This design was run with a modified .lib file in place of the original IHP SG13G2 PDK's. Gate delays, capacitances and power were changed (see the excerpt below), so these are not the results of the original IHP SG13G2. The PDK's .lef, .gds and wire RC files are unchanged.

===== src/rtl/usr_reg_pkg.sv =====
// Shared definitions for the user-register sequencer: FSM state encoding,
// request-word width and a helper for the latency counter width.
package usr_reg_pkg;

    // Sequencer FSM states (2-bit encoding)
    typedef enum logic [1:0] {
        ST_IDLE  = 2'd0,
        ST_ISSUE = 2'd1,
        ST_WAIT  = 2'd2,
        ST_RESP  = 2'd3
    } seq_state_t;

    // Latency counter is wide enough for RD_LATENCY-1 with RD_LATENCY up to 7
    localparam int LAT_CNT_W = 3;

    // A queued request is packed as {we, addr, wdata}
    function automatic int req_width(input int addr_w, input int data_w);
        return 1 + addr_w + data_w;
    endfunction

endpackage


===== src/rtl/usr_req_fifo.sv =====
// Small synchronous request FIFO. Head entry is presented combinationally on
// dout; push while full and pop while empty are ignored.
module usr_req_fifo #(
    parameter int WIDTH = 33,
    parameter int DEPTH = 4
) (
    input  logic             sys_clk,
    input  logic             rstn,
    input  logic             push,
    input  logic             pop,
    input  logic [WIDTH-1:0] din,
    output logic [WIDTH-1:0] dout,
    output logic             full,
    output logic             empty
);

    localparam int PW = $clog2(DEPTH);
    localparam int CW = PW + 1;
    localparam logic [PW-1:0] PTR_ONE = PW'(1);
    localparam logic [CW-1:0] CNT_ONE = CW'(1);
    localparam logic [CW-1:0] CNT_MAX = CW'(DEPTH);

    logic [WIDTH-1:0] mem_r [DEPTH];
    logic [PW-1:0]    wr_ptr_r;
    logic [PW-1:0]    rd_ptr_r;
    logic [CW-1:0]    count_r;
    logic             push_ok_s;
    logic             pop_ok_s;

    assign full      = (count_r == CNT_MAX);
    assign empty     = (count_r == {CW{1'b0}});
    assign push_ok_s = push & ~full;
    assign pop_ok_s  = pop & ~empty;
    assign dout      = mem_r[rd_ptr_r];

    // Storage, pointers (wrap naturally, DEPTH is a power of two) and occupancy
    always_ff @(posedge sys_clk or negedge rstn) begin
        if (!rstn) begin
            for (int i = 0; i < DEPTH; i++) begin
                mem_r[i] <= {WIDTH{1'b0}};
            end
            wr_ptr_r <= {PW{1'b0}};
            rd_ptr_r <= {PW{1'b0}};
            count_r  <= {CW{1'b0}};
        end else begin
            if (push_ok_s) begin
                mem_r[wr_ptr_r] <= din;
                wr_ptr_r        <= wr_ptr_r + PTR_ONE;
            end
            if (pop_ok_s) begin
                rd_ptr_r <= rd_ptr_r + PTR_ONE;
            end
            case ({push_ok_s, pop_ok_s})
                2'b10:   count_r <= count_r + CNT_ONE;
                2'b01:   count_r <= count_r - CNT_ONE;
                default: count_r <= count_r;
            endcase
        end
    end

endmodule


===== src/rtl/usr_reg_seq.sv =====
// Upstream sequencer for the controller user-register port. Requests are
// queued, issued one at a time as single-cycle strobes, and read data is
// captured after a fixed latency and returned on a one-cycle response pulse.
module usr_reg_seq
    import usr_reg_pkg::*;
#(
    parameter int ADDR_WIDTH = 16,
    parameter int DATA_WIDTH = 16,
    parameter int FIFO_DEPTH = 4,
    parameter int RD_LATENCY = 1
) (
    input  logic                  sys_clk,
    input  logic                  rstn,
    input  logic                  req_valid,
    output logic                  req_ready,
    input  logic                  req_we,
    input  logic [ADDR_WIDTH-1:0] req_addr,
    input  logic [DATA_WIDTH-1:0] req_wdata,
    output logic                  rsp_valid,
    output logic [ADDR_WIDTH-1:0] rsp_addr,
    output logic [DATA_WIDTH-1:0] rsp_rdata,
    output logic                  busy,
    output logic                  usr_ce,
    output logic                  usr_we,
    output logic [ADDR_WIDTH-1:0] usr_addr,
    output logic [DATA_WIDTH-1:0] usr_wdata,
    input  logic [DATA_WIDTH-1:0] usr_rdata
);

    localparam int RW = req_width(ADDR_WIDTH, DATA_WIDTH);
    localparam logic [LAT_CNT_W-1:0] LAT_INIT = LAT_CNT_W'(RD_LATENCY - 1);
    localparam logic [LAT_CNT_W-1:0] LAT_ONE  = LAT_CNT_W'(1);

    seq_state_t            state_r;
    logic [LAT_CNT_W-1:0]  lat_cnt_r;
    logic                  usr_ce_r;
    logic                  usr_we_r;
    logic [ADDR_WIDTH-1:0] usr_addr_r;
    logic [DATA_WIDTH-1:0] usr_wdata_r;
    logic                  rsp_valid_r;
    logic [ADDR_WIDTH-1:0] rsp_addr_r;
    logic [DATA_WIDTH-1:0] rsp_rdata_r;

    logic                  push_s;
    logic                  pop_s;
    logic                  full_s;
    logic                  empty_s;
    logic [RW-1:0]         din_s;
    logic [RW-1:0]         dout_s;
    logic                  head_we_s;
    logic [ADDR_WIDTH-1:0] head_addr_s;
    logic [DATA_WIDTH-1:0] head_wdata_s;

    assign req_ready    = ~full_s;
    assign push_s       = req_valid & ~full_s;
    assign pop_s        = (state_r == ST_IDLE) & ~empty_s;
    assign din_s        = {req_we, req_addr, req_wdata};
    assign head_we_s    = dout_s[RW-1];
    assign head_addr_s  = dout_s[RW-2 -: ADDR_WIDTH];
    assign head_wdata_s = dout_s[DATA_WIDTH-1:0];
    assign busy         = ~empty_s | (state_r != ST_IDLE);

    assign usr_ce    = usr_ce_r;
    assign usr_we    = usr_we_r;
    assign usr_addr  = usr_addr_r;
    assign usr_wdata = usr_wdata_r;
    assign rsp_valid = rsp_valid_r;
    assign rsp_addr  = rsp_addr_r;
    assign rsp_rdata = rsp_rdata_r;

    usr_req_fifo #(
        .WIDTH (RW),
        .DEPTH (FIFO_DEPTH)
    ) u_fifo (
        .sys_clk (sys_clk),
        .rstn    (rstn),
        .push    (push_s),
        .pop     (pop_s),
        .din     (din_s),
        .dout    (dout_s),
        .full    (full_s),
        .empty   (empty_s)
    );

    // Sequencer FSM; strobe and response registers are loaded on the transition
    // into the state that presents them, so each lasts exactly one cycle
    always_ff @(posedge sys_clk or negedge rstn) begin
        if (!rstn) begin
            state_r     <= ST_IDLE;
            lat_cnt_r   <= {LAT_CNT_W{1'b0}};
            usr_ce_r    <= 1'b0;
            usr_we_r    <= 1'b0;
            usr_addr_r  <= {ADDR_WIDTH{1'b0}};
            usr_wdata_r <= {DATA_WIDTH{1'b0}};
            rsp_valid_r <= 1'b0;
            rsp_addr_r  <= {ADDR_WIDTH{1'b0}};
            rsp_rdata_r <= {DATA_WIDTH{1'b0}};
        end else begin
            case (state_r)
                ST_IDLE: begin
                    rsp_valid_r <= 1'b0;
                    if (!empty_s) begin
                        usr_ce_r    <= 1'b1;
                        usr_we_r    <= head_we_s;
                        usr_addr_r  <= head_addr_s;
                        usr_wdata_r <= head_we_s ? head_wdata_s : {DATA_WIDTH{1'b0}};
                        state_r     <= ST_ISSUE;
                    end else begin
                        state_r     <= ST_IDLE;
                    end
                end
                ST_ISSUE: begin
                    usr_ce_r    <= 1'b0;
                    usr_we_r    <= 1'b0;
                    usr_wdata_r <= {DATA_WIDTH{1'b0}};
                    if (usr_we_r) begin
                        state_r   <= ST_IDLE;
                    end else begin
                        lat_cnt_r <= LAT_INIT;
                        state_r   <= ST_WAIT;
                    end
                end
                ST_WAIT: begin
                    if (lat_cnt_r == {LAT_CNT_W{1'b0}}) begin
                        rsp_rdata_r <= usr_rdata;
                        rsp_addr_r  <= usr_addr_r;
                        rsp_valid_r <= 1'b1;
                        state_r     <= ST_RESP;
                    end else begin
                        lat_cnt_r   <= lat_cnt_r - LAT_ONE;
                    end
                end
                ST_RESP: begin
                    rsp_valid_r <= 1'b0;
                    state_r     <= ST_IDLE;
                end
                default: begin
                    usr_ce_r    <= 1'b0;
                    usr_we_r    <= 1'b0;
                    usr_wdata_r <= {DATA_WIDTH{1'b0}};
                    rsp_valid_r <= 1'b0;
                    state_r     <= ST_IDLE;
                end
            endcase
        end
    end

endmodule

===== config.mk =====
export PLATFORM = ihp-sg13g2
export DESIGN_NAME = usr_reg_seq
export DESIGN_NICKNAME = d
export VERILOG_FILES = /design/src/rtl/usr_reg_pkg.sv /design/src/rtl/usr_req_fifo.sv /design/src/rtl/usr_reg_seq.sv
export SDC_FILE = /design/constraint.sdc
export NUM_CORES = 1
export LEC_CHECK = 0
export ABC_AREA = 0
export BUFFER_PORTS_ARGS = -buffer_cell sg13g2_buf_1
export CORE_MARGIN = 20
export CORE_UTILIZATION = 60
export DETAILED_ROUTE_END_ITERATION = 7
export LIB_FILES = /design/modified/sg13g2_stdcell_typ_1p20V_25C.lib
export PLACE_DENSITY_LB_ADDON = 0.12
export SLEW_MARGIN = 20
export SYNTH_ARGS = -nofsm -noshare
export SYNTH_HDL_FRONTEND = slang
export SYNTH_HIERARCHICAL = 1
export SYNTH_SLANG_ARGS = --single-unit

===== constraint.sdc =====
create_clock -name sys_clk -period 4.02 [get_ports sys_clk]
set_clock_uncertainty 0.2 [all_clocks]
set_input_delay 0.804 -clock sys_clk [delete_from_list [all_inputs] [get_ports sys_clk]]
set_output_delay 0.804 -clock sys_clk [all_outputs]
set_load 0.01 [all_outputs]

===== ihp-sg13g2_excerpts/config.mk =====
# From ihp-sg13g2/config.mk (excerpt)
# The design's config.mk overrides what is set with ?=.
export DONT_USE_CELLS += \
sg13g2_lgcp_1 \
sg13g2_sighold \
sg13g2_slgcp_1 \
sg13g2_dfrbp_2
export CORE_MARGIN ?= 17.5
export PLACE_DENSITY ?= 0.65
export MIN_ROUTING_LAYER    ?= Metal2
export MAX_ROUTING_LAYER    ?= Metal5

===== ihp-sg13g2_excerpts/tech.lef =====
# From ihp-sg13g2/lef/sg13g2_tech.lef (excerpt)
LAYER Metal1
  TYPE ROUTING ;
  DIRECTION HORIZONTAL ;
  PITCH 0.42 ;
  WIDTH 0.16 ;
END Metal1
LAYER Metal2
  TYPE ROUTING ;
  DIRECTION VERTICAL ;
  PITCH 0.48 ;
  WIDTH 0.20 ;
END Metal2
LAYER Metal3
  TYPE ROUTING ;
  DIRECTION HORIZONTAL ;
  PITCH 0.42 ;
  WIDTH 0.20 ;
END Metal3
LAYER Metal4
  TYPE ROUTING ;
  DIRECTION VERTICAL ;
  PITCH 0.48 ;
  WIDTH 0.20 ;
END Metal4
LAYER Metal5
  TYPE ROUTING ;
  DIRECTION HORIZONTAL ;
  PITCH 0.42 ;
  WIDTH 0.20 ;
END Metal5
# From ihp-sg13g2/lef/sg13g2_stdcell.lef (excerpt)
SITE CoreSite
  CLASS CORE ;
  SIZE 0.48 BY 3.78 ;
END CoreSite

===== ihp-sg13g2_excerpts/setRC.tcl =====
# From ihp-sg13g2/setRC.tcl (excerpt)
# Resistance in kohm and capacitance in pF, per um of wire. Final timing uses extracted values instead.
set_layer_rc -layer Metal2 -resistance 2.53519E-03 -capacitance 1.69121E-04
set_layer_rc -layer Metal3 -resistance 1.54329E-03 -capacitance 1.82832E-04
set_layer_rc -layer Metal4 -resistance 6.31424E-04 -capacitance 1.66454E-04
set_layer_rc -layer Metal5 -resistance 6.84051E-04 -capacitance 8.57431E-05
set_wire_rc -signal -resistance 2.07259E-03 -capacitance 1.73072E-04
set_wire_rc -clock -resistance 2.48603E-03 -capacitance 1.44812E-04

===== ihp-sg13g2_excerpts/modified/cells.lib =====
/* Modified .lib (not the original IHP SG13G2 values) */
/* An excerpt, not the whole library; the values are the modified ones that the flow read. It holds,
   for a selection of cell families, the type with the most total area after synthesis of run 1.
   Some cells of the worst setup path after synthesis of run 1 are included. Delay tables are given
   for some arcs of that path, cut to the rows and columns near its slews and loads. Of an arc's
   conditions, only those that set its delay on the path are kept. The other tables are samples, cut
   to their first index points. Other cells, attributes and tables are omitted. */
/* /design/modified/sg13g2_stdcell_typ_1p20V_25C.lib (modified) */
library (sg13g2_stdcell_typ_1p20V_25C) {
  delay_model : table_lookup;
  capacitive_load_unit (1,pf);
  leakage_power_unit : "1pW";
  time_unit : "1ns";
  voltage_unit : "1V";
  input_threshold_pct_fall : 50;
  input_threshold_pct_rise : 50;
  nom_voltage : 1.2;
  output_threshold_pct_fall : 50;
  output_threshold_pct_rise : 50;
  slew_lower_threshold_pct_fall : 20;
  slew_lower_threshold_pct_rise : 20;
  slew_upper_threshold_pct_fall : 80;
  slew_upper_threshold_pct_rise : 80;
  power_lut_template (POWER_7x7ds1) {
    variable_1 : input_transition_time;
    variable_2 : total_output_net_capacitance;
  }
  lu_table_template (TIMING_DELAY_7x7ds1) {
    variable_1 : input_net_transition;
    variable_2 : total_output_net_capacitance;
  }
  power_lut_template (passive_POWER_7x1ds1) {
    variable_1 : input_transition_time;
  }
  cell (sg13g2_a21o_1) {
    area : 12.7008;
    cell_leakage_power : 284.933;
    pin (X) {
      direction : "output";
      function : "((A1*A2)+B1)";
      timing () {
        related_pin : "A1";
        timing_sense : positive_unate;
        timing_type : combinational;
        cell_rise (TIMING_DELAY_7x7ds1) {
          index_1 ("0.0186, 0.0966, 0.174");
          index_2 ("0.001, 0.0234");
          values ( \
            "0.0524997, 0.098449", \
            "0.0758179, 0.121848", \
            "0.0923435, 0.139104" \
          );
        }
      }
    }
    pin (A1) {
      direction : "input";
      capacitance : 0.00288063;
    }
    pin (A2) {
      direction : "input";
      capacitance : 0.00297578;
    }
    pin (B1) {
      direction : "input";
      capacitance : 0.00278953;
    }
  }
  cell (sg13g2_and3_1) {
    area : 12.7008;
    cell_leakage_power : 190.661;
    pin (X) {
      direction : "output";
      function : "(A*B*C)";
      timing () {
        related_pin : "A";
        timing_sense : positive_unate;
        timing_type : combinational;
        cell_rise (TIMING_DELAY_7x7ds1) {
          index_1 ("0.0186, 0.0966, 0.174");
          index_2 ("0.001, 0.0234, 0.039");
          values ( \
            "0.0566373, 0.10427, 0.131967", \
            "0.076671, 0.124625, 0.152503", \
            "0.0912549, 0.140176, 0.168068" \
          );
        }
      }
    }
    pin (A) {
      direction : "input";
      capacitance : 0.00329644;
    }
    pin (B) {
      direction : "input";
      capacitance : 0.00326873;
    }
    pin (C) {
      direction : "input";
      capacitance : 0.00327922;
    }
  }
  cell (sg13g2_buf_8) {
    area : 23.5872;
    cell_leakage_power : 1018.25;
    pin (X) {
      direction : "output";
      function : "A";
      timing () {
        related_pin : "A";
        timing_sense : positive_unate;
        timing_type : combinational;
        cell_rise (TIMING_DELAY_7x7ds1) {
          index_1 ("0.0966, 0.174, 0.3294, 0.6408");
          index_2 ("0.001, 0.1872");
          values ( \
            "0.0637014, 0.114033", \
            "0.0804277, 0.132094", \
            "0.104614, 0.159315", \
            "0.137961, 0.19916" \
          );
        }
      }
    }
    pin (A) {
      direction : "input";
      capacitance : 0.0104503;
    }
  }
  cell (sg13g2_dfrbpq_1) {
    area : 48.9888;
    cell_leakage_power : 1271.18;
    pin (Q) {
      direction : "output";
      function : "IQ";
      timing () {
        related_pin : "CLK";
        timing_sense : non_unate;
        timing_type : rising_edge;
        cell_rise (TIMING_DELAY_7x7ds1) {
          index_1 ("0.0186, 0.0966, 0.174");
          index_2 ("0.001, 0.0234, 0.039");
          values ( \
            "0.0937872, 0.132934, 0.158923", \
            "0.11633, 0.155821, 0.18188", \
            "0.131731, 0.17115, 0.197203" \
          );
        }
      }
    }
    pin (CLK) {
      direction : "input";
      capacitance : 0.00307434;
      internal_power () {
        rise_power (passive_POWER_7x1ds1) {
          index_1 ("0.0186, 0.0966, 0.174");
          values ( \
            "0.0121515, 0.0117266, 0.0117556" \
          );
        }
      }
    }
    pin (D) {
      direction : "input";
      capacitance : 0.00157578;
    }
    pin (RESET_B) {
      direction : "input";
      capacitance : 0.00564619;
    }
    ff (IQ,IQN) {
      clear : "RESET_B'";
      clocked_on : "CLK";
      next_state : "D";
    }
  }
  cell (sg13g2_inv_1) {
    area : 5.4432;
    cell_leakage_power : 144.277;
    pin (Y) {
      direction : "output";
      function : "!(A)";
      timing () {
        related_pin : "A";
        timing_sense : negative_unate;
        timing_type : combinational;
        cell_rise (TIMING_DELAY_7x7ds1) {
          index_1 ("0.0186, 0.0966");
          index_2 ("0.001, 0.0234, 0.039");
          values ( \
            "0.0117219, 0.0483912, 0.0730381", \
            "0.022705, 0.072606, 0.0982349" \
          );
        }
      }
    }
    pin (A) {
      direction : "input";
      capacitance : 0.00332624;
    }
  }
  cell (sg13g2_mux2_1) {
    area : 18.144;
    cell_leakage_power : 598.604;
    pin (X) {
      direction : "output";
      function : "(!S*A0)+(S*A1)";
      timing () {
        related_pin : "S";
        timing_sense : negative_unate;
        timing_type : combinational;
        when : "(A0 * !A1)";
        cell_fall (TIMING_DELAY_7x7ds1) {
          index_1 ("0.0186, 0.0966, 0.174");
          index_2 ("0.001, 0.0234");
          values ( \
            "0.0873224, 0.128951", \
            "0.108355, 0.149938", \
            "0.121758, 0.163266" \
          );
        }
      }
      internal_power () {
        related_pin : "S";
        rise_power (POWER_7x7ds1) {
          index_1 ("0.0186, 0.0966");
          index_2 ("0.001, 0.0234, 0.039");
          values ( \
            "0.0107106, 0.0111597, 0.0111921", \
            "0.0106028, 0.0110291, 0.0110981" \
          );
        }
      }
    }
    pin (A0) {
      direction : "input";
      capacitance : 0.00375374;
    }
    pin (A1) {
      direction : "input";
      capacitance : 0.00389422;
    }
    pin (S) {
      direction : "input";
      capacitance : 0.00681792;
    }
  }
  cell (sg13g2_nand2_2) {
    area : 10.8864;
    pin (Y) {
      direction : "output";
      function : "!(A*B)";
      timing () {
        related_pin : "B";
        timing_sense : negative_unate;
        timing_type : combinational;
        cell_fall (TIMING_DELAY_7x7ds1) {
          index_1 ("0.0186, 0.0966");
          index_2 ("0.001, 0.0468");
          values ( \
            "0.0228071, 0.0905658", \
            "0.0390017, 0.115704" \
          );
        }
      }
    }
    pin (A) {
      direction : "input";
      capacitance : 0.00531204;
    }
    pin (B) {
      direction : "input";
      capacitance : 0.00542747;
    }
  }
  cell (sg13g2_nand2b_1) {
    area : 9.072;
    cell_leakage_power : 282.96;
    pin (Y) {
      direction : "output";
      function : "!(!A_N*B)";
    }
    pin (A_N) {
      direction : "input";
      capacitance : 0.00213007;
    }
    pin (B) {
      direction : "input";
      capacitance : 0.0028741;
    }
  }
  cell (sg13g2_nor2b_1) {
    area : 9.072;
    cell_leakage_power : 299.593;
    pin (Y) {
      direction : "output";
      function : "!(A+!B_N)";
      timing () {
        related_pin : "B_N";
        timing_sense : positive_unate;
        timing_type : combinational;
        cell_rise (TIMING_DELAY_7x7ds1) {
          index_1 ("0.0186, 0.0966");
          index_2 ("0.001, 0.0234");
          values ( \
            "0.0582314, 0.164591", \
            "0.0853975, 0.191958" \
          );
        }
      }
    }
    pin (A) {
      direction : "input";
      capacitance : 0.00380052;
    }
    pin (B_N) {
      direction : "input";
      capacitance : 0.00294571;
    }
  }
  cell (sg13g2_nor3_2) {
    area : 16.3296;
    pin (Y) {
      direction : "output";
      function : "!(A+B+C)";
      timing () {
        related_pin : "C";
        timing_sense : negative_unate;
        timing_type : combinational;
        cell_rise (TIMING_DELAY_7x7ds1) {
          index_1 ("0.0186, 0.0966");
          index_2 ("0.001, 0.0468, 0.078, 0.1296");
          values ( \
            "0.0375013, 0.205356, 0.316515, 0.500225", \
            "0.0563172, 0.2291, 0.340839, 0.525198" \
          );
        }
      }
    }
    pin (A) {
      direction : "input";
      capacitance : 0.0074876;
    }
    pin (B) {
      direction : "input";
      capacitance : 0.00747734;
    }
    pin (C) {
      direction : "input";
      capacitance : 0.0072434;
    }
  }
  cell (sg13g2_o21ai_1) {
    area : 9.072;
    cell_leakage_power : 314.067;
    pin (Y) {
      direction : "output";
      function : "!((A1+A2)*B1)";
      timing () {
        related_pin : "A1";
        timing_sense : negative_unate;
        timing_type : combinational;
        cell_rise (TIMING_DELAY_7x7ds1) {
          index_1 ("0.0186, 0.0966");
          index_2 ("0.001, 0.0234, 0.039");
          values ( \
            "0.0374312, 0.125231, 0.185351", \
            "0.053395, 0.143378, 0.203656" \
          );
        }
      }
      internal_power () {
        related_pin : "B1";
        rise_power (POWER_7x7ds1) {
          index_1 ("0.0186, 0.0966, 0.174");
          index_2 ("0.001, 0.0234");
          values ( \
            "0.00182971, 0.00238457", \
            "0.00166401, 0.00212956", \
            "0.00182421, 0.00197327" \
          );
        }
      }
    }
    pin (A1) {
      direction : "input";
      capacitance : 0.00411329;
    }
    pin (A2) {
      direction : "input";
      capacitance : 0.00407553;
    }
    pin (B1) {
      direction : "input";
      capacitance : 0.00391575;
    }
  }
  cell (sg13g2_or2_1) {
    area : 9.072;
    cell_leakage_power : 179.236;
    pin (X) {
      direction : "output";
      function : "(A+B)";
      timing () {
        related_pin : "A";
        timing_sense : positive_unate;
        timing_type : combinational;
        cell_rise (TIMING_DELAY_7x7ds1) {
          index_1 ("0.0186, 0.0966");
          index_2 ("0.001, 0.0234, 0.039");
          values ( \
            "0.035511, 0.0770748, 0.104438", \
            "0.0589242, 0.100818, 0.128214" \
          );
        }
      }
    }
    pin (A) {
      direction : "input";
      capacitance : 0.00313531;
    }
    pin (B) {
      direction : "input";
      capacitance : 0.00291734;
    }
  }
  cell (sg13g2_xnor2_1) {
    area : 14.5152;
    cell_leakage_power : 475.231;
    pin (Y) {
      direction : "output";
      function : "!(A^B)";
      timing () {
        related_pin : "A";
        timing_sense : non_unate;
        timing_type : combinational;
        cell_rise (TIMING_DELAY_7x7ds1) {
          index_1 ("0.0186, 0.0966, 0.174");
          index_2 ("0.001, 0.0234");
          values ( \
            "0.0310058, 0.106257", \
            "0.0467045, 0.124592", \
            "0.0564569, 0.140429" \
          );
        }
      }
    }
    pin (A) {
      direction : "input";
      capacitance : 0.0069148;
    }
    pin (B) {
      direction : "input";
      capacitance : 0.00625862;
    }
  }
}

Results with the modified .lib:
Cells and area after synthesis of run 1, for the excerpt's cell types:

Instances and area
* dfrbpq_1: count 211, total area 10336.6 sq um
* mux2_1: count 176, total area 3193.3 sq um
* o21ai_1: count 39, total area 353.8 sq um
* buf_8: count 9, total area 212.3 sq um
* inv_1: count 20, total area 108.9 sq um
* xnor2_1: count 4, total area 58.1 sq um
* nand2b_1: count 6, total area 54.4 sq um
* nor2b_1: count 6, total area 54.4 sq um
* a21o_1: count 3, total area 38.1 sq um
* and3_1: count 2, total area 25.4 sq um
* nand2_2: count 2, total area 21.8 sq um
* or2_1: count 2, total area 18.1 sq um
* nor3_2: count 1, total area 16.3 sq um
* types not in the excerpt (20): count 102, total area 2004.9 sq um
* all cells: count 583, total area 16496.5 sq um

Slew, load and delay along the worst setup path after synthesis of run 1:

Ideal clock, no wire load.

* path kind: input -> register
* input arrival: 0.8040 ns

Arc by arc
* nor2b_1: timing arc B_N -> Y, edge in and out rise -> rise, input slew 0.0000 ns, load capacitance 0.0047 pF, cell delay 0.0694 ns, arrival at the output 0.8734 ns
* buf_4: timing arc A -> X, edge in and out rise -> rise, input slew 0.0466 ns, load capacitance 0.0338 pF, cell delay 0.0767 ns, arrival at the output 0.9500 ns
* nand2_2: timing arc B -> Y, edge in and out rise -> fall, input slew 0.0348 ns, load capacitance 0.0145 pF, cell delay 0.0468 ns, arrival at the output 0.9968 ns
* nor3_2: timing arc C -> Y, edge in and out fall -> rise, input slew 0.0400 ns, load capacitance 0.0525 pF, cell delay 0.2322 ns, arrival at the output 1.2289 ns
* buf_8: timing arc A -> X, edge in and out rise -> rise, input slew 0.2884 ns, load capacitance 0.0688 pF, cell delay 0.1179 ns, arrival at the output 1.3468 ns
* mux2_1: timing arc S -> X, edge in and out rise -> fall, input slew 0.0389 ns, load capacitance 0.0016 pF, cell delay 0.0939 ns, arrival at the output 1.4407 ns

* arrival: 1.4407 ns
* data required time: 3.7494 ns
* slack: 2.3088 ns

Results with the modified .lib:
==> results_dict.tcl, run 1 <==
set metrics [dict create \
    ys_seq_area_share_pct 62.7 \
    first_pass_iters 4 \
    powerDensity_mw_per_mm2 517 \
    failed_checks "negative hold slack" \
    grt_pass1_vias 6658 \
    final_cell_area_mm2 0.0213 \
    gr-usage-all-layers_pct 9.73 \
    slew-limit-headroom_pct 74.1 \
    yosysTopAreaCell "dfrbpq_1" \
    tns_ns 0 \
    timing_hold_violations_final 11 \
    drcViolationCount 0 \
    cts-resized-gates 0 \
    cts_root_buf "buf_8" \
    top_usage_layer "Metal2" \
    grt_max_degree 9 \
    synth_top_area_share_pct 62.7 \
    fmax_mhz 455 \
    setup_viol 0 \
    cts_num_sinks 211 \
    routed_via_density 6.39 \
    cts.clk_slew.worst_paths_ns 0.02 \
    path_class "input port to flip-flop" \
    die-area_mm2 0.0424 \
    wl_metal3_um 13200 \
    place.gp.congestion 0.538 \
    grt_pass1_wl_um 48400 \
    n_antenna_cell 0 \
    status "finished with violations" \
    dpl.cell_count 737 \
    final.min_clock_period_ns 2.20 \
    antenna_found_initial 0 \
    cp-end-kind "flip-flop" \
    synth_area_mm2 0.0165 \
    num_vias 5921 \
    drive_gt1_share_pct 5.40 \
    cts_tree "done" \
    max_cap_violations 0 \
    metal3_usage_pct 14.7 \
    syn_nets 635 \
    worstPathRequired_ns 3.95 \
    avgSynthCellArea_um2 28.3 \
    synth_seq_cells 211 \
    cts_buffers 32 \
    crit_arrival_ns 2.13 \
    layout.cells.non_filler 926 \
    initial_core_util_pct 61.3 \
    core_mm2 0.0269 \
    dp_hpwl_um 20600 \
    power.total_mw 11.0 \
    die_w_um 206 \
    wire_per_inst_um 33.3 \
    io_pins 121 \
    yosysWarnings 4 \
    maxSlewViolCount 0 \
    synth_cell_type_count 33 \
    tap-cell-count 0 \
    area_growth_pct 29.2 \
    p_leak_nw 1020 \
    drv_fanout 0 \
    clk_path_buf_depth 3 \
    metal2_length_um 17300 \
    routed_wl_um 30900 \
    overflow 0 \
    std_cell_rows 43 \
    clk_latency_ns 0.21 \
    min_period_over_period_pct 54.6 \
    rsz0062_at_grt "no" \
    htree_levels 2 \
    finalNetCount 978 \
    syn_inst 583 \
    dr.first_iter.drc_count 213 \
    synth_area_leaders "dfrbpq_1 63%, mux2_1 19%, mux4_1 7.6%" \
    worst_slew_pin_slew_ns 0.650 \
    crit_fanout 8 \
    dr_wl_metal4_um 443 \
    die_y_um 206 \
    portBuffers 120 \
    use_metal4_pct 0.148 \
    peakVddDrop_uv 11100 \
    dpl_cell_area_mm2 0.0174 \
    grt_util_metal2_pct 25.3 \
    postRouteAntennaNets 0 \
    holdWs_ns -0.00420 \
    min_path_type "flip-flop to flip-flop" \
    worstSetupStartpointType "input port" \
]
==> cells in the mapped netlist <==
library cell	instances
nor2_2	1
and3_1	2
mux2_2	7
nand3b_1	2
nand2_1	7
xnor2_1	4
xor2_1	1
nor2b_1	6
buf_16	1
nor3_1	5
or2_1	2
nor3_2	1
inv_4	1
a21oi_1	2
mux2_1	176
or4_2	1
nand3_1	2
o21ai_1	39
dfrbpq_1	211
buf_2	17
inv_1	20
buf_4	1
nand2_2	2
nor2_1	5
or3_2	1
and2_1	1
a21o_1	3
nor4_2	1
buf_1	12
buf_8	9
nand2b_1	6
mux4_1	33
nand2b_2	1
==> worst paths after layout <==
check | depth (start not counted) | to | slack, ns | from
hold reg to reg | 1 | u_fifo/mem_r[100]$_DFFE_PN0P_ | -0.004 | u_fifo/mem_r[100]$_DFFE_PN0P_
setup reg to reg | 11 | u_fifo/mem_r[63]$_DFFE_PN0P_ | 2.23 | u_fifo/count_r[1]$_DFFE_PN0P_
max in group asynchronous | 6 | rsp_rdata[0]$_DFFE_PN0P_ | 2.19 | rstn
setup / recovery | 9 | u_fifo/mem_r[63]$_DFFE_PN0P_ | 1.82 | req_valid
min in group asynchronous | 1 | u_fifo/mem_r[111]$_DFFE_PN0P_ | 0.61 | rstn
hold / removal | 1 | u_fifo/mem_r[100]$_DFFE_PN0P_ | -0.004 | u_fifo/mem_r[100]$_DFFE_PN0P_
==> power breakdown <==
group | total (mW) | internal [mW] | switching (mW)
Combinational | 3.79 | 2.59 | 1.20
Sequential | 5.16 | 4.74 | 0.425
Clock | 2.08 | 1.43 | 0.655
==> worst max-delay path, cell delays in order <==
cell and delay (ns):
buf_1 0.05, nor2b_1 0.11, buf_1 0.12, nor2b_1 0.13
and3_1 0.18, buf_1 0.21, buf_1 0.21, buf_1 0.18
mux2_1 0.13
==> cell families (layout without fill, tap and decap cells) <==
kind of cell	count (synthesis)	in the layout	share of synthesized area (%)
buffers and inverters	61	404	3.84
XOR/XNOR	5	5	0.440
multiplexers	216	216	27.8
AO/OA/AOI/OAI	44	44	2.49
AND/OR/NAND/NOR	46	46	2.75
flip-flops	211	211	62.7
==> metrics by stage <==
| step | worst slack [ns] | util (%) | hold WS (ns) |
|---|---|---|---|
| 3_3_place_gp | 1.68 | 64.6 | -0.0366 |
| 3_5_place_dp | 1.64 | 64.6 | -0.0362 |
| 2_1_floorplan | 2.31 | - | -0.0367 |
| 6_report | 1.82 | 79.2 | -0.00420 |
| 4_1_cts | 1.85 | 79.2 | -0.000856 |
| 5_1_grt | 1.75 | 79.2 | 0.00217 |
==> sequential cells by signal, summed over array words and instances (netlist names), 3 cells and up <==
| signal | flops |
|---|---|
| rsp_rdata | 16 |
| rsp_addr | 16 |
| u_fifo/count_r | 3 |
| lat_cnt_r | 3 |
| u_fifo/mem_r | 132 |
| usr_wdata | 16 |
| usr_addr | 16 |
==> what timing repair did <==
| action | in CTS | in global routing |
|---|---|---|
| hold buffers | 155 | 0 |
| setup buffers | 0 | 0 |
| hold endpoints to repair | 154 | 0 |
==> placed cells by master, fill, tap and decap left out, types with 6 or more instances in the layout <==
master,instances
nand2b_1,6
dlygate4sd3_1,155
o21ai_1,39
inv_1,20
dfrbpq_1,211
nand2_1,7
mux2_1,176
buf_1,194
buf_16,28
nor2b_1,6
mux2_2,7
mux4_1,33
==> layout make-up <==
| class | instances | area (um2) |
|---|---|---|
| Fill cell | 880 | 5600 |
| Multi-Input combinational cell | 311 | 5530 |
| Sequential cell | 211 | 10300 |
| Timing Repair Buffer | 349 | 3940 |
| Inverter | 21 | 120 |
| Clock buffer | 33 | 1390 |
| Clock inverter | 1 | 10.9 |
==> metal layers <==
metal | up-vias | part of all wire, %
Metal2 | 2867 | 56
Metal1 | 2998 | -
Metal4 | 0 | 1.4
Metal3 | 56 | 43
Metal5 | - | 0
No activity file was read; power rests on OpenSTA's default activity.
==> run 2, diff against run 1 <==
--- a/config.mk
+++ b/config.mk
@@ -8,7 +8,7 @@
 export ABC_AREA = 0
 export BUFFER_PORTS_ARGS = -buffer_cell sg13g2_buf_1
 export CORE_MARGIN = 20
-export CORE_UTILIZATION = 60
+export CORE_UTILIZATION = 57
 export DETAILED_ROUTE_END_ITERATION = 7
 export LIB_FILES = /design/modified/sg13g2_stdcell_typ_1p20V_25C.lib
 export PLACE_DENSITY_LB_ADDON = 0.12
==> constraint.sdc (replaced) <==
create_clock -name sys_clk -period 2.1 [get_ports sys_clk]
set_clock_uncertainty 0.2 [all_clocks]
set_input_delay 0.42 -clock sys_clk [delete_from_list [all_inputs] [get_ports sys_clk]]
set_output_delay 0.42 -clock sys_clk [all_outputs]
set_load 0.01 [all_outputs]
Results with the modified .lib:
==> results_dict.tcl, run 2 (same netlist as run 1, synthesis figures left out) <==
set metrics [dict create \
    drive_gt1_share_pct 6.06 \
    register_area_mm2 0.0103 \
    place.gp.congestion 0.535 \
    crit_fanout 8 \
    final.min_clock_period_ns 1.42 \
    worstPathCellList "nor2_2 > nand2_2 > inv_4 > nor2b_1 > buf_1 > nor2b_1 > and3_1 > buf_1 > mux2_1" \
    first_pass_iters 4 \
    worstPathRequired_ns 2.03 \
    layout_common_cells "211 x dfrbpq_1, 205 x buf_1, 176 x mux2_1, 151 x dlygate4sd3_1, 39 x o21ai_1" \
    portBuffers 120 \
    timing_hold_violations_final 14 \
    initial_core_util_pct 58.4 \
    dr.first_iter.drc_count 208 \
    worst_slew_pin_slew_ns 0.470 \
    num_vias 5958 \
    core_mm2 0.0283 \
    drv_fanout 0 \
    cts.clk_slew.worst_paths_ns 0.02 \
    crit_arrival_ns 1.35 \
    min_period_over_period_pct 67.7 \
    cts_root_buf "buf_8" \
    antenna_found_initial 0 \
    crit_family "simple AND/OR/NAND/NOR gates" \
    die_w_um 210 \
    peakVddDrop_uv 10600 \
    maxSlewViolCount 0 \
    overflow 0 \
    io_pins 121 \
    drcViolationCount 0 \
    grt_pass1_vias 6782 \
    crit_slowest_cell "buf_1" \
    path_class "flip-flop to flip-flop" \
    finalNetCount 992 \
    cts_num_sinks 211 \
    tns_ns 0 \
    slew-limit-headroom_pct 81.3 \
    multi_input_area_mm2 0.00553 \
    failed_checks "negative hold slack" \
    largest-register "u_fifo/mem_r" \
    n_antenna_cell 0 \
    clk_path_buf_depth 3 \
    tap-cell-count 0 \
    setup_viol 0 \
    grt_pass1_wl_um 49300 \
    area_growth_pct 29.8 \
    status "finished with violations" \
    cpPeakStageDelay_ns 0.22 \
    cts-resized-gates 0 \
    r2r_setup_slack_ns 0.68 \
    max_cap_violations 0 \
    nFillCells 1018 \
    dp_hpwl_um 21100 \
    gr-usage-all-layers_pct 9.36 \
    holdWs_ns -0.00336 \
    power.total_mw 21.1 \
    fmax_mhz 703 \
    utilization_pct 75.8 \
    powerDensity_mw_per_mm2 986 \
    postRouteAntennaNets 0 \
    largest_reg_flops 132 \
    path_buf_inv 3 \
    die_y_um 210 \
    min_path_type "flip-flop to flip-flop" \
    routed_wl_um 31100 \
    cts_tree "done" \
    grt_max_degree 9 \
    mostFrequentLayoutCell "dfrbpq_1" \
    routed_via_density 6.34 \
    wire_per_inst_um 33.1 \
    std_cell_rows 44 \
    die-area_mm2 0.0442 \
    worstSetupStartpointType "flip-flop" \
    cp-end-kind "flip-flop" \
    cts_buffers 32 \
    htree_levels 2 \
    rsz0062_at_grt "no" \
    clk_latency_ns 0.21 \
    p_leak_nw 1120 \
]
[run 2: layout make-up]
cell class,instances,area share [%]
inverter,21,0.559
clock inverter,1,0.0508
sequential,211,48.3
timing repair buffer,363,18.8
clock buffer,33,6.48
multi-input combinational,311,25.8
[run 2: worst reg2reg max path, stage delays in order, from the launching register on]
cell	delay, ns
dfrbpq_1	0.16
nor2_2	0.05
nand2_2	0.05
inv_4	0.03
nor2b_1	0.08
buf_1	0.12
nor2b_1	0.12
and3_1	0.18
buf_1	0.22
mux2_1	0.14
[run 2: per-layer routing]
layer | up-vias | share of wire, % | track usage (%) | wire, um
Metal4 | 0 | 0.48 | 0 | 149
Metal2 | 2871 | 56 | 24.0 | 17500
Metal3 | 48 | 43 | 14.5 | 13400
Metal1 | 3039 | - | - | -
Metal5 | - | 0 | 0 | 0
[run 2: worst paths after layout]
check                                                    from                      endpoint  cells past startpoint
worst max register to register  u_fifo/count_r[1]$_DFFE_PN0P_  u_fifo/mem_r[37]$_DFFE_PN0P_                      9
worst min register to register      rsp_rdata[10]$_DFFE_PN0P_     rsp_rdata[10]$_DFFE_PN0P_                      1
worst min-delay path                rsp_rdata[10]$_DFFE_PN0P_     rsp_rdata[10]$_DFFE_PN0P_                      1
worst max-delay path            u_fifo/count_r[1]$_DFFE_PN0P_  u_fifo/mem_r[37]$_DFFE_PN0P_                      9
max in group asynchronous                                rstn  u_fifo/mem_r[25]$_DFFE_PN0P_                      5
min in group asynchronous                                rstn  u_fifo/mem_r[81]$_DFFE_PN0P_                      1
[run 2: per-stage QoR]
stage	hold WS (ns)	cell area [um2]	worst slack, ns	std cells
after floorplan	-0.0367	16500	0.773	583
after global placement	-0.0379	17600	0.520	755
after detailed placement	-0.0365	17600	0.484	755
after CTS	0.0000810	21400	0.679	940
after global routing	0.00193	21400	0.581	940
final	-0.00336	21400	0.678	940
[run 2: where the power goes]
group	internal (mW)	switching, mW
clock network	2.73	1.25
registers	9.07	0.790
logic	4.95	2.33
total	16.7	4.37
[run 2: timing repair]
action / 4_1_cts / 5_1_grt
setup buffers: 0 / 0
hold endpoints to repair: 151 / 0
hold buffers: 151 / 0
==> run 3, diff against run 2 <==
--- a/config.mk
+++ b/config.mk
@@ -8,7 +8,7 @@
 export ABC_AREA = 0
 export BUFFER_PORTS_ARGS = -buffer_cell sg13g2_buf_1
 export CORE_MARGIN = 20
-export CORE_UTILIZATION = 57
+export CORE_UTILIZATION = 52
 export DETAILED_ROUTE_END_ITERATION = 7
 export LIB_FILES = /design/modified/sg13g2_stdcell_typ_1p20V_25C.lib
 export PLACE_DENSITY_LB_ADDON = 0.12
==> constraint.sdc (replaced) <==
create_clock -name sys_clk -period 1.2 [get_ports sys_clk]
set_clock_uncertainty 0.2 [all_clocks]
set_input_delay 0.24 -clock sys_clk [delete_from_list [all_inputs] [get_ports sys_clk]]
set_output_delay 0.24 -clock sys_clk [all_outputs]
set_load 0.01 [all_outputs]
Results with the modified .lib:
==> results_dict.tcl, run 3 (same netlist as run 1, synthesis figures left out) <==
set metrics [dict create \
    path_class "flip-flop to flip-flop" \
    io_pins 121 \
    nFillCells 1173 \
    worstPathRequired_ns 1.13 \
    power.total_mw 36.9 \
    largest_reg_flops 132 \
    place_worst_setup_slack_ns 0.00614 \
    area_growth_pct 34.7 \
    clk_path_buf_depth 3 \
    routed_wl_um 31000 \
    wire_per_inst_um 32.0 \
    min_path_type "flip-flop to flip-flop" \
    postRouteAntennaNets 0 \
    status "finished with violations" \
    holdWs_ns -0.00927 \
    crit_arrival_ns 1.03 \
    dpl.cell_count 762 \
    cts_root_buf "buf_8" \
    overflow 0 \
    grt_max_degree 9 \
    layout_common_cells "211 x dfrbpq_1, 176 x mux2_1, 174 x buf_1, 173 x dlygate4sd3_1, 39 x o21ai_1" \
    die_w_um 218 \
    drv_fanout 0 \
    powerDensity_mw_per_mm2 1660 \
    max_cap_violations 0 \
    cts_buffers 32 \
    antenna_found_initial 0 \
    dr.first_iter.drc_count 190 \
    fmax_mhz 909 \
    peakVddDrop_uv 15500 \
    layout.cells.non_filler 969 \
    grt_pass1_wl_um 48600 \
    setup_viol 0 \
    slew-limit-headroom_pct 89.1 \
    largest-register "u_fifo/mem_r" \
    p_leak_nw 1330 \
    n_antenna_cell 0 \
    tap-cell-count 0 \
    routed_via_density 6.20 \
    gr-usage-all-layers_pct 8.57 \
    first_pass_iters 4 \
    std_cell_rows 46 \
    crit_fanout 8 \
    drcViolationCount 0 \
    tns_ns 0 \
    dp_hpwl_um 21100 \
    place.gp.congestion 0.545 \
    htree_levels 2 \
    cts.clk_slew.worst_paths_ns 0.02 \
    final.min_clock_period_ns 1.10 \
    drive_gt1_share_pct 10.0 \
    portBuffers 120 \
    worstSetupStartpointType "flip-flop" \
    finalWorstSetupSlack_ns 0.100 \
    num_vias 6004 \
    grt_pass1_vias 6787 \
    die_y_um 218 \
    min_period_over_period_pct 91.6 \
    initial_core_util_pct 53.4 \
    utilization_pct 72.0 \
    mostFrequentLayoutCell "dfrbpq_1" \
    dpl_cell_area_mm2 0.0180 \
    clk_latency_ns 0.20 \
    final_cell_area_mm2 0.0222 \
    failed_checks "negative hold slack" \
    cts_num_sinks 211 \
    worst_slew_pin_slew_ns 0.274 \
    die-area_mm2 0.0476 \
    maxSlewViolCount 0 \
    cts_tree "done" \
    cp-end-kind "flip-flop" \
    finalNetCount 1021 \
    timing_hold_violations_final 38 \
    core_mm2 0.0309 \
]
-- run 3: changes by cell type in the layout (fill, tap and decap cells not counted), sizes merged --
cell and delta:
buf +7, dlygate4sd3 +22
-- run 3: final cells by class --
type / instances / area, um2 / share of cell area [%]
sequential: 211 / 10300 / 46.5
clock inverter: 1 / 10.9 / 0.0490
multi-input combinational: 311 / 5540 / 24.9
inverter: 21 / 120 / 0.539
timing repair buffer: 392 / 4820 / 21.7
clock buffer: 33 / 1390 / 6.25
-- run 3: what timing repair did --
item	4_1_cts	5_1_grt
hold buffers	160	13
resized for setup	0	1
setup buffers	0	0
hold endpoints to repair	174	13
setup endpoints to repair	0	11
-- run 3: final timing paths --
check,from,to,slack (ns),cells past startpoint
max,state_r[0]$_DFFE_PN0P_,rsp_rdata[11]$_DFFE_PN0P_,0.10,5
min,u_fifo/mem_r[16]$_DFFE_PN0P_,u_fifo/mem_r[16]$_DFFE_PN0P_,-0.009,1
max reg2reg,state_r[0]$_DFFE_PN0P_,rsp_rdata[11]$_DFFE_PN0P_,0.10,5
min reg2reg,u_fifo/mem_r[16]$_DFFE_PN0P_,u_fifo/mem_r[16]$_DFFE_PN0P_,-0.009,1
max in group asynchronous,rstn,u_fifo/wr_ptr_r[0]$_DFFE_PN0P_,0.46,4
min in group asynchronous,rstn,u_fifo/mem_r[114]$_DFFE_PN0P_,0.07,2
-- run 3: power by group --
group          switching (mW)  internal, mW
clock network            2.19          4.77
logic                    3.94          8.66
registers                1.45          15.9
-- run 3: worst max-delay path: stages, from the launching register on --
cell and delay [ns]:
dfrbpq_1 0.15, nand2b_2 0.11, nor4_2 0.10, buf_4 0.11, mux2_1 0.10, dlygate4sd3_1 0.25
-- run 3: per-layer routing --
| metal | GRT usage, % | wire length [um] | vias up |
|---|---|---|---|
| Metal1 | - | - | 3084 |
| Metal4 | 0.221 | 547 | 0 |
| Metal2 | 21.3 | 16600 | 2862 |
| Metal5 | 0 | 0 | - |
| Metal3 | 13.6 | 13800 | 58 |
